--- config.mk ---
export PLATFORM = ihp-sg13g2
export DESIGN_NAME = piso_serializer
export DESIGN_NICKNAME = d
export VERILOG_FILES = /design/src/rtl/piso_pkg.sv /design/src/rtl/piso_bit_counter.sv /design/src/rtl/piso_serializer.sv
export SDC_FILE = /design/constraint.sdc
export NUM_CORES = 1
export LEC_CHECK = 0
export ABC_AREA = 1
export ABC_CLOCK_PERIOD_IN_PS = 840
export BUFFER_PORTS_ARGS = -buffer_cell sg13g2_buf_4
export CORE_AREA = 25 25 88 91
export DETAILED_ROUTE_END_ITERATION = 16
export DIE_AREA = 0 0 113 116
export PLACE_DENSITY = 0.36
export SYNTH_ARGS = -nofsm -noshare
export SYNTH_HDL_FRONTEND = slang
export SYNTH_SLANG_ARGS = --single-unit
--- constraint.sdc ---
create_clock -name clk -period 0.84 [get_ports clk]
set_input_delay 0.084 -clock clk [delete_from_list [all_inputs] [get_ports clk]]
set_output_delay 0.084 -clock clk [all_outputs]
set_load 0.01 [all_outputs]
--- src/rtl/piso_pkg.sv ---
`default_nettype none
// ---------------------------------------------------------------------------
// piso_pkg : shared state type and counter-width helper for the PISO/SIPO pair
// Rev 1.0
// ---------------------------------------------------------------------------
package piso_pkg;

  typedef enum logic {
    IDLE  = 1'b0,
    SHIFT = 1'b1
  } state_t;

  function automatic int cnt_w(input int width);
    return $clog2(width);
  endfunction

endpackage
`default_nettype wire

--- src/rtl/piso_bit_counter.sv ---
`default_nettype none
// ---------------------------------------------------------------------------
// piso_bit_counter : loadable down-counter that saturates at zero
// Rev 1.0
// ---------------------------------------------------------------------------
module piso_bit_counter
  import piso_pkg::*;
#(
  parameter int WIDTH = 4
) (
  input  logic                      clk,
  input  logic                      rst,
  input  logic                      load,
  input  logic [cnt_w(WIDTH)-1:0]   load_val,
  input  logic                      dec,
  output logic [cnt_w(WIDTH)-1:0]   cnt,
  output logic                      is_zero
);

  localparam int CW = cnt_w(WIDTH);

  logic [CW-1:0] cnt_q;
  logic [CW-1:0] cnt_d;

  always_comb begin
    cnt_d = cnt_q;
    if (load) begin
      cnt_d = load_val;
    end else if (dec && (cnt_q != '0)) begin
      cnt_d = cnt_q - 1'b1;
    end
  end

  always_ff @(posedge clk or posedge rst) begin
    if (rst) begin
      cnt_q <= '0;
    end else begin
      cnt_q <= cnt_d;
    end
  end

  assign cnt     = cnt_q;
  assign is_zero = (cnt_q == '0);

endmodule
`default_nettype wire

--- src/rtl/piso_serializer.sv ---
`default_nettype none
// ---------------------------------------------------------------------------
// piso_serializer : parallel-in serial-out transmitter with valid/ready on both sides
// Rev 1.0
// ---------------------------------------------------------------------------
module piso_serializer
  import piso_pkg::*;
#(
  parameter int WIDTH     = 4,
  parameter bit MSB_FIRST = 1'b1
) (
  input  logic             clk,
  input  logic             rst,
  input  logic [WIDTH-1:0] pi_data,
  input  logic             pi_valid,
  output logic             pi_ready,
  input  logic             so_ready,
  output logic             so,
  output logic             so_valid,
  output logic             so_last,
  output logic             busy
);

  localparam int CW = cnt_w(WIDTH);

  state_t           state_q;
  state_t           state_d;
  logic [WIDTH-1:0] sreg_q;
  logic [WIDTH-1:0] sreg_d;
  logic [WIDTH-1:0] sreg_shift;
  logic [CW-1:0]    cnt;
  logic             cnt_zero;
  logic             accept;
  logic             beat;

  assign so_valid = (state_q == SHIFT);
  assign busy     = (state_q == SHIFT);
  assign so_last  = so_valid && cnt_zero;
  assign beat     = so_valid && so_ready;
  // Ready also on the final beat so a queued word follows with no idle cycle.
  assign pi_ready = (state_q == IDLE) || (beat && so_last);
  assign accept   = pi_valid && pi_ready;

  generate
    if (MSB_FIRST) begin : g_msb_first
      assign sreg_shift = {sreg_q[WIDTH-2:0], 1'b0};
      assign so         = sreg_q[WIDTH-1];
    end else begin : g_lsb_first
      assign sreg_shift = {1'b0, sreg_q[WIDTH-1:1]};
      assign so         = sreg_q[0];
    end
  endgenerate

  always_comb begin
    state_d = state_q;
    sreg_d  = sreg_q;
    if (accept) begin
      state_d = SHIFT;
      sreg_d  = pi_data;
    end else if (beat) begin
      sreg_d = sreg_shift;
      if (so_last) begin
        state_d = IDLE;
      end
    end
  end

  always_ff @(posedge clk or posedge rst) begin
    if (rst) begin
      state_q <= IDLE;
      sreg_q  <= '0;
    end else begin
      state_q <= state_d;
      sreg_q  <= sreg_d;
    end
  end

  piso_bit_counter #(
    .WIDTH (WIDTH)
  ) u_bit_counter (
    .clk      (clk),
    .rst      (rst),
    .load     (accept),
    .load_val (CW'(WIDTH - 1)),
    .dec      (beat),
    .cnt      (cnt),
    .is_zero  (cnt_zero)
  );

endmodule
`default_nettype wire

==> run metrics, run 1 <==
run status completed; worst hold slack ~0.10 ns; die extent in y 116 um; clock buffers created by TritonCTS 3; cell depth of the worst flop-to-flop path 7; worst flop-to-flop path startpoint u_bit_counter.cnt[1]; unrepaired setup endpoints after global routing false; aggregate global-route resource usage 0.0166; overall overflow remaining after global route 0; vias per std cell about 4.6; Routed Metal3 length about 630 um; Area growth syn-to-layout 38.8%; required time of the critical path approximately 0.87 ns; DRT Pass-1 Iters 3; DRC violation total after the first TritonRoute iteration 10; maximum number of pins on one net before global-route repair 8; most frequent cells in the layout sg13g2_nand2_1 (13), sg13g2_buf_4 (12), sg13g2_inv_1 (10); highest attainable clock frequency approximately 1.3 GHz; buffer type at the clock tree root sg13g2_buf_2; Warnings, synthesis 1; Total Routed Length between 1 and 1.5 mm; endpoint type of the worst setup path flop; number of maximum-capacitance constraint violations 0; quantity of hold-fixing buffers added after cts 0; endpoints failing hold 0; nature of the critical path startpoint flop; remaining antenna violation count 0; routed wire length per instance between 15 and 20 um; initial cell density of the core 0.166; area of the placeable core about 0.0040 mm^2; number of max-fanout violations in the final report 0; Hold Path Depth 3; sequential cell area fraction in the yosys report 0.516; total negative slack 0 ns; deepest clock path buffer count 2; Vias 322; min-delay worst type input pin to flop; Period Utilization, post-route 0.896; Worst path slowest cell sg13g2_dfrbpq_2; cell-by-cell listing of the critical path nor2_2 > nand2_2 > nand2_2 > nand2_2 > nand2_1 > nand3_1 > nand2_1; most frequent standard cell in the layout excluding fill and tap cells sg13g2_nand2_1; minimum period implied by the final worst setup slack between 0.7 and 0.8 ns; Worst Clk Skew 0.00537 ns; clock slew at the register clock pins of the worst setup and hold paths approximately 0.05 ns; DRC violations left 0; routability congestion estimate from global placement between 0.4 and 0.5; share of cells above drive strength 1 0.343; area share of the largest cell type after synthesis 0.516; number of fillers in the final layout 298; leakage power of the design just under 200 nW; count of pins over their slew limit 0; crit path max fanout 7; first-pass GRT wire length approximately 2.1 mm; delay of the slowest cell on the worst path approximately 0.19 ns; Max H-tree Level 1; number of setup violations in the final report 0; standard-cell rows 17; CTS sink cnt 7; CP dominant cell by count sg13g2_nand2_2; initial antenna violation count 0; CP top delay family simple AND/OR/NAND/NOR gates; cell area power density 1370 mW/mm^2; Horiz. Die Dim 113 um; Synth Cell Area roughly 660 um^2; insertion delay of the later-clocked pin in the worst-skew pair ~0.15 ns; startpoint-to-endpoint class of the critical path flop to flop; setup slack of the worst register-to-register path 0.09 ns; synth top area cells sg13g2_dfrbpq_1 (52%), sg13g2_nand2_1 (14%), sg13g2_nand3_1 (11%); # nets final 79; Tap Count 0; port bufs 12; CP Data Arrival Time 0.79 ns; DR WL Metal4 0 um; Detail Placement HPWL roughly 1.1 mm; worst supply voltage drop on vdd 0.00645 V; number of distinct standard cells referenced by the synthesized netlist 11; total nets after synthesis between 50 and 60; Post-Synthesis Cells 48; final core utilization 0.230; via count of the first global-routing pass about 350; Hold Startpoint pi_valid; count of buffer and inverter cells on the critical path 0; reg-to-reg critical path endpoint sreg_q[3]; cell accounting for the most synthesized area sg13g2_dfrbpq_1; total routed wire length on the Metal2 layer 753 um; Rel. slew slack 0.920; clock tree from TritonCTS done; Avg Cell Area, Syn 13.8 um^2; number of top-level pins 13; Die Area approximately 0.013 mm^2; post-synthesis sequential element count 7; number of antenna diodes 0; transition at the pin with the smallest max-transition slack around 0.20 ns; Worst Hold Endpoint busy
==> what timing repair did <==
| item | in CTS | in global routing |
|---|---|---|
| endpoints found under the setup margin | 3 | 5 |
| pin swaps | 1 | 2 |
| setup buffers | 2 | 4 |
| gates resized for setup | 0 | 3 |
==> power by group <==
part / internal, W / switching (W)
clock: 0.0000741 / 0.0000795
sequential: 0.000636 / 0.0000462
combinational: 0.000219 / 0.000207
total: 0.000929 / 0.000332
==> metal layers <==
layer / part of all wire / global-route usage / vias up
Metal5: 0 / 0 / -
Metal1: - / - / 195
Metal2: 0.54 / 0.0376 / 127
Metal3: 0.46 / 0.0294 / 0
Metal4: 0 / 0 / 0
==> cells by family after synthesis <==
group	Yosys count	synth area share
and+or+nand+nor	27	0.342
AOI/OAI and AO/OA	3	0.0410
buffers and inverters	11	0.101
DFF	7	0.516
==> cell usage after synthesis, drive strengths merged <==
cell	count
and2	1
dfrbpq	7
nand3	8
o21ai	3
nor2	2
buf	1
inv	10
nand2	16
==> worst register-to-register path: stages (launching register included) <==
cell	delay [ns]
sg13g2_dfrbpq_2	0.19
sg13g2_nor2_2	0.07
sg13g2_nand2_2	0.05
sg13g2_nand2_2	0.08
sg13g2_nand2_2	0.09
sg13g2_nand2_1	0.04
sg13g2_nand3_1	0.08
sg13g2_nand2_1	0.04
==> stage by stage <==
| stage | instance area (um^2) | cells | total power, W | setup slack (ns) |
|---|---|---|---|---|
| after global placement | 838 | 60 | 0.00107 | 0.00940 |
| after floorplan | 664 | 48 | 0.000886 | 0.123 |
| after CTS | 887 | 66 | 0.00124 | 0.0289 |
| final | 922 | 70 | 0.00126 | 0.0872 |
| after global routing | 922 | 70 | 0.00136 | 0.00546 |
| after detailed placement | 838 | 60 | 0.00107 | 0.0131 |
==> sequential cells by signal, summed over array words and instances, names as in the netlist <==
name	cells
busy	1
sreg_q	4
u_bit_counter.cnt	2
==> worst max path at each step <==
stage | end | startpoint | depth (start not counted) | slack, ns
final | sreg_q[3] | u_bit_counter.cnt[1] | 7 | 0.09
after global routing | sreg_q[1] | u_bit_counter.cnt[0] | 7 | 0.005
after CTS | sreg_q[3] | u_bit_counter.cnt[0] | 7 | 0.03
after detailed placement | sreg_q[2] | busy | 4 | 0.01
after global placement | sreg_q[2] | busy | 4 | 0.009
after floorplan | sreg_q[1] | busy | 5 | 0.12
==> layout make-up <==
cell class	count	area (um^2)	share of cell area
Clock buffer	3	27.2	0.0295
Clock inverter	1	5.44	0.00591
Inverter	10	59.9	0.0650
Multi-Input combinational cell	30	254	0.276
Sequential cell	7	348	0.378
Timing Repair Buffer	19	227	0.246
No activity file was read; power rests on OpenSTA's default activity.
==> inputs of run 2 (changes only) <==
--- a/config.mk
+++ b/config.mk
@@ -6,7 +6,7 @@
 export NUM_CORES = 1
 export LEC_CHECK = 0
 export ABC_AREA = 1
-export ABC_CLOCK_PERIOD_IN_PS = 840
+export ABC_CLOCK_PERIOD_IN_PS = 800
 export BUFFER_PORTS_ARGS = -buffer_cell sg13g2_buf_4
 export CORE_AREA = 25 25 88 91
 export DETAILED_ROUTE_END_ITERATION = 16
==> constraint.sdc (replaced) <==
create_clock -name clk -period 0.8 [get_ports clk]
set_input_delay 0.08 -clock clk [delete_from_list [all_inputs] [get_ports clk]]
set_output_delay 0.08 -clock clk [all_outputs]
set_load 0.01 [all_outputs]
==> run 2 against run 1 <==
Non-clock buffer count grew 2. Worst setup slack lost 0.033 ns. Power grew 8.4%. Critical path depth shrank 3. Hold slack lost 0.020 ns. Sequential share of layout area shrank 0.94 points. Critical endpoint is now so_last.
==> run metrics, run 2 (synthesis gave the netlist of run 1 again) <==
run status completed; Worst Clk Skew 0.00226 ns; worst supply voltage drop on vdd 0.0122 V; endpoints failing hold 0; CP Data Arrival Time roughly 0.67 ns; insertion delay of the later-clocked pin in the worst-skew pair about 0.15 ns; final cell count without fillers 72; number of setup violations in the final report 0; first-pass GRT wire length approximately 2.2 mm; nature of the critical path startpoint flop; most frequent cells in the layout sg13g2_nand2_1 (13), sg13g2_buf_4 (11), sg13g2_inv_1 (10); DRT Pass-1 Iters 4; Most flops, register sreg_q; fraction of power spent switching nets 0.262; transition at the pin with the smallest max-transition slack just over 0.2 ns; cell total after placement between 60 and 70; # nets final just over 80; deepest clock path buffer count 2; die extent in y approximately 120 um; maximum number of pins on one net before global-route repair 8; worst flop-to-flop path startpoint u_bit_counter.cnt[1]; vias per std cell 4.65; Period Utilization, post-route 0.932; CTS sink cnt 7; buffer type at the clock tree root sg13g2_buf_2; Hold Startpoint pi_valid; Rel. slew slack 0.917; relative contribution of sequential cells to total power 0.528; final core utilization 0.236; Die Area 0.0131 mm^2; share of power burned in combinational logic 0.354; port bufs 12; Hold Path Depth 3; Tap Count 0; number of antenna diodes 0; cell internal pwr a little over 0.001 W; highest attainable clock frequency 1.34 GHz; clock buffers created by TritonCTS 3; leakage power of the design a little under 200 nW; Vias about 340; overall overflow remaining after global route 0; Max H-tree Level 1; aggregate global-route resource usage 0.0169; Routed Metal3 length just over 600 um; Area growth syn-to-layout 42.3%; endpoint type of the worst setup path output pin; Horiz. Die Dim between 100 and 150 um; number of fillers in the final layout 290; Total Routed Length roughly 1.4 mm; DR WL Metal4 0 um; via count of the first global-routing pass between 300 and 400; clock slew at the register clock pins of the worst setup and hold paths approximately 0.050 ns; unrepaired setup endpoints after global routing true; routability congestion estimate from global placement 0.484; routed wire length per instance slightly below 20 um; share of cells above drive strength 1 0.333; Setup crit start u_bit_counter.cnt[1]; number of max-fanout violations in the final report 0; Worst Hold Endpoint busy; Detail Placement HPWL 1.17 mm; multi-input logic area around 250 um^2; most frequent standard cell in the layout excluding fill and tap cells sg13g2_nand2_1; initial antenna violation count 0; crit path max fanout 3; setup ws final approximately 0.054 ns; standard-cell rows 17; flip-flop and latch area roughly 350 um^2; startpoint-to-endpoint class of the critical path flop to output pin; max reg flops 4; Clk pwr share 0.118; reg-to-reg critical path endpoint sreg_q[1]; initial cell density of the core 0.166; total routed wire length on the Metal2 layer about 800 um; remaining antenna violation count 0; total negative slack 0 ns; minimum period implied by the final worst setup slack 0.746 ns; area of the placeable core about 0.0040 mm^2; number of top-level pins 13; DRC violations left 0; number of maximum-capacitance constraint violations 0; clock tree from TritonCTS done; cell area power density ~1400 mW/mm^2; net load switching power approximately 0.00036 W; setup slack of the worst register-to-register path roughly 0.06 ns; DRC violation total after the first TritonRoute iteration 12; cell depth of the worst flop-to-flop path 7; count of pins over their slew limit 0; setup slack after placement approximately 0.056 ns; required time of the critical path just over 0.7 ns; min-delay worst type input pin to flop
==> run 2: changes by cell type in the layout (fill, tap and decap cells not counted), sizes merged <==
cell | previous run | this run
buf | 22 | 24
==> run 2: layout make-up <==
class	count	area share
Sequential cell	7	0.369
Multi-Input combinational cell	30	0.269
Timing Repair Buffer	21	0.265
Inverter	10	0.0633
Clock buffer	3	0.0288
Clock inverter	1	0.00576
==> run 2: worst max-delay path by stage <==
stage,to,cells after the start
floorplan,sreg_q[1],5
global placement,sreg_q[1],6
detailed placement,sreg_q[3],7
CTS,sreg_q[3],7
global route,sreg_q[2],7
finish,so_last,4
==> run 2: critical path, stage by stage (launching register included) <==
cell	delay [ns]
sg13g2_dfrbpq_2	0.20
sg13g2_nor2_2	0.07
sg13g2_buf_1	0.07
sg13g2_and2_1	0.09
sg13g2_buf_8	0.08
==> run 2: per-stage QoR <==
step                power, W  instance area (um^2)  hold WS (ns)
detailed placement   0.00115                   876         0.246
finish               0.00137                   945        0.0835
global placement     0.00116                   876         0.249
floorplan           0.000930                   664         0.170
CTS                  0.00132                   904        0.0773
global route         0.00147                   945        0.0842
==> run 2: what timing repair did <==
action	CTS	global route
gates resized for setup	1	3
hold buffers	0	0
setup endpoints to repair	1	7
setup buffers	0	4
pin swaps	0	1
==> run 2: power by group through the flow <==
stage / sequential [W] / clock [W] / combinational, W
floorplan: 0.000715 / 0 / 0.000215
global placement: 0.000718 / 0 / 0.000438
detailed placement: 0.000723 / 0 / 0.000429
CTS: 0.000717 / 0.000170 / 0.000431
global route: 0.000736 / 0.000186 / 0.000544
finish: 0.000722 / 0.000161 / 0.000484
==> run 2: metal layers <==
layer,track usage,part of all wire
Metal3,0.0302,0.44
Metal5,0,0
Metal4,0,0
Metal2,0.0380,0.56
==> inputs of run 3 (changes only) <==
--- a/config.mk
+++ b/config.mk
@@ -11,7 +11,8 @@
 export CORE_AREA = 25 25 88 91
 export DETAILED_ROUTE_END_ITERATION = 16
 export DIE_AREA = 0 0 113 116
-export PLACE_DENSITY = 0.36
+export PLACE_DENSITY = 0.37
 export SYNTH_ARGS = -nofsm -noshare
 export SYNTH_HDL_FRONTEND = slang
+export SYNTH_HIERARCHICAL = 1
 export SYNTH_SLANG_ARGS = --single-unit
==> run 3 against run 2 <==
Clock skew decreased by 0.0013 ns. Via count increased by 17%. Sequential cell count unchanged. Critical path type is now flop to flop. Highest routed layer unchanged.
==> run metrics, run 3 <==
count of pins over their slew limit 0; Total Routed Length 1.63 mm; # nets final a little over 90; minimum period implied by the final worst setup slack ~0.76 ns; DRT Pass-1 Iters 2; Clk pwr share 0.102; deepest clock path buffer count 2; relative contribution of sequential cells to total power 0.467; DRC violations left 0; share of cells above drive strength 1 0.410; Die Area about 0.013 mm^2; CP dominant cell by count sg13g2_nand2_2; Tap Count 0; transition at the pin with the smallest max-transition slack ~0.16 ns; synth top area cells sg13g2_dfrbpq_1 (47%), sg13g2_nand2_1 (17%), sg13g2_inv_1 (9.0%); routed wire length per instance 19.7 um; Area growth syn-to-layout 48.4%; Max H-tree Level 1; remaining antenna violation count 0; Vias 391; most frequent cells in the layout sg13g2_nand2_1 (13), sg13g2_inv_1 (11), sg13g2_buf_4 (10); leakage power of the design roughly 190 nW; Most flops, register sreg_q; startpoint-to-endpoint class of the critical path flop to flop; buffer type at the clock tree root sg13g2_buf_2; top cells by count, synth sg13g2_nand2_1 (17), sg13g2_inv_1 (12), sg13g2_dfrbpq_1 (7), sg13g2_nand3_1 (7); number of setup violations in the final report 0; max reg flops 4; number of maximum-capacitance constraint violations 0; post-synthesis simple-gate area fraction 0.303; dominant combinational cell family by area after synthesis simple AND/OR/NAND/NOR gates; number of distinct standard cells referenced by the synthesized netlist 12; highest attainable clock frequency 1.32 GHz; number of top-level pins 13; Post-Synthesis Cells 58; Worst Clk Skew 0.000938 ns; cell internal pwr between 0.001 and 0.0015 W; Warnings, synthesis 4; Rel. slew slack 0.937; standard-cell rows 17; DRC violation total after the first TritonRoute iteration 12; number of antenna diodes 0; Most used DFF post-synth sg13g2_dfrbpq_1; Horiz. Die Dim between 100 and 150 um; min-delay worst type input pin to flop; XOR/XNOR share of the synthesized area 0; Period Utilization, post-route 0.948; mux share of post-synthesis cell area 0; CP Data Arrival Time 0.79 ns; delay of the slowest cell on the worst path approximately 0.2 ns; share of power burned in combinational logic 0.431; endpoints failing hold 0; count of buffer and inverter cells on the critical path 0; routability congestion estimate from global placement between 0.4 and 0.5; Synth Cell Area approximately 720 um^2; Detail Placement HPWL approximately 1.3 mm; vias per std cell approximately 4.7; aggregate global-route resource usage 0.0185; CP top delay family simple AND/OR/NAND/NOR gates; post-synthesis compound-gate area fraction 0.0627; via count of the first global-routing pass around 430; port bufs 12; fraction of power spent switching nets 0.284; run status completed; clock slew at the register clock pins of the worst setup and hold paths 0.05 ns; net load switching power ~0.00044 W; Worst path slowest cell sg13g2_dfrbpq_2; worst supply voltage drop on vdd roughly 0.012 V; cell-by-cell listing of the critical path nor2_2 > nand2_2 > nand2_2 > nand2_2 > nand2_1 > nand3_1 > nand2_1; post-synthesis sequential element count 7; initial cell density of the core 0.181; CTS sink cnt 7; final core utilization 0.268; clock buffers created by TritonCTS 3; number of fillers in the final layout 299; overall overflow remaining after global route 0; nature of the critical path startpoint flop; area of the placeable core 0.00401 mm^2; crit path max fanout 4; cell area power density between 1000 and 1500 mW/mm^2; unrepaired setup endpoints after global routing true; clock tree from TritonCTS done; cell accounting for the most synthesized area sg13g2_dfrbpq_1; area share of the largest cell type after synthesis 0.474; cell with the most instances after synthesis sg13g2_nand2_1; total negative slack 0 ns; insertion delay of the later-clocked pin in the worst-skew pair approximately 0.15 ns; Avg Cell Area, Syn 12.5 um^2; first-pass GRT wire length between 2 and 2.5 mm; maximum number of pins on one net before global-route repair 6; required time of the critical path 0.84 ns; endpoint type of the worst setup path flop; initial antenna violation count 0; number of max-fanout violations in the final report 0; sequential cell area fraction in the yosys report 0.474; most frequent standard cell in the layout excluding fill and tap cells sg13g2_nand2_1; die extent in y between 100 and 150 um
run 3: worst min-delay path: stages:
cell and delay, ns:
sg13g2_buf_4 0.06, sg13g2_nand2_1 0.04, sg13g2_o21ai_1 0.04
run 3: path summary, 6_finish.rpt:
check	start	endpoint	slack (ns)	depth (start not counted)
hold / removal	pi_data[0]	sreg_q[0]	0.09	3
setup / recovery	u_bit_counter/cnt[1]	sreg_q[3]	0.04	7
min in group asynchronous	rst	u_bit_counter/cnt[0]	0.16	2
max in group asynchronous	rst	sreg_q[0]	0.52	2
hold reg to reg	sreg_q[3]	sreg_q[3]	0.30	2
setup reg to reg	u_bit_counter/cnt[1]	sreg_q[3]	0.04	7
run 3: cells by family after synthesis:
| kind of cell | after synthesis |
|---|---|
| simple gates | 28 |
| flops | 7 |
| other cells | 1 |
| compound gates | 5 |
| buf+inv | 17 |
run 3: layer usage:
| metal | GRT usage | wire [um] |
|---|---|---|
| Metal5 | 0 | 0 |
| Metal4 | 0 | 0 |
| Metal3 | 0.0333 | 858 |
| Metal2 | 0.0411 | 775 |
run 3: power by group through the flow:
stage	Combinational, W	Sequential, W	Clock, W
floorplan	0.000240	0.000718	0
global placement	0.000552	0.000710	0
detailed placement	0.000549	0.000711	0
CTS	0.000601	0.000712	0.000164
global route	0.000744	0.000737	0.000182
finish	0.000668	0.000723	0.000158
run 3: through the flow:
| step | total power, W | cell area, um^2 | instances | hold WS, ns | worst slack, ns |
|---|---|---|---|---|---|
| 3_5_place_dp | 0.00126 | 971 | 77 | 0.250 | -0.0161 |
| 3_3_place_gp | 0.00126 | 971 | 77 | 0.256 | -0.0231 |
| 4_1_cts | 0.00148 | 1030 | 82 | 0.0886 | -0.0167 |
| 5_1_grt | 0.00166 | 1070 | 83 | 0.0927 | -0.0352 |
| 2_1_floorplan | 0.000957 | 737 | 59 | 0.170 | 0.0359 |
| 6_report | 0.00155 | 1070 | 83 | 0.0943 | 0.0413 |
run 3: final cells by class:
type | count | area (um^2) | share of cell area
sequential | 7 | 348 | 0.324
multi-input combinational | 33 | 294 | 0.274
timing repair buffer | 21 | 276 | 0.257
inverter | 16 | 109 | 0.101
clock buffer | 3 | 27.2 | 0.0253
tie | 2 | 14.5 | 0.0135
clock inverter | 1 | 5.44 | 0.00507
run 3: timing repair:
action                                  in CTS  in global routing
gates resized for setup                      4                  9
endpoints found under the setup margin       7                  8
gates cloned                                 0                  0
setup buffers                                2                  2
hold buffers                                 0                  0
pin swaps                                    1                  7
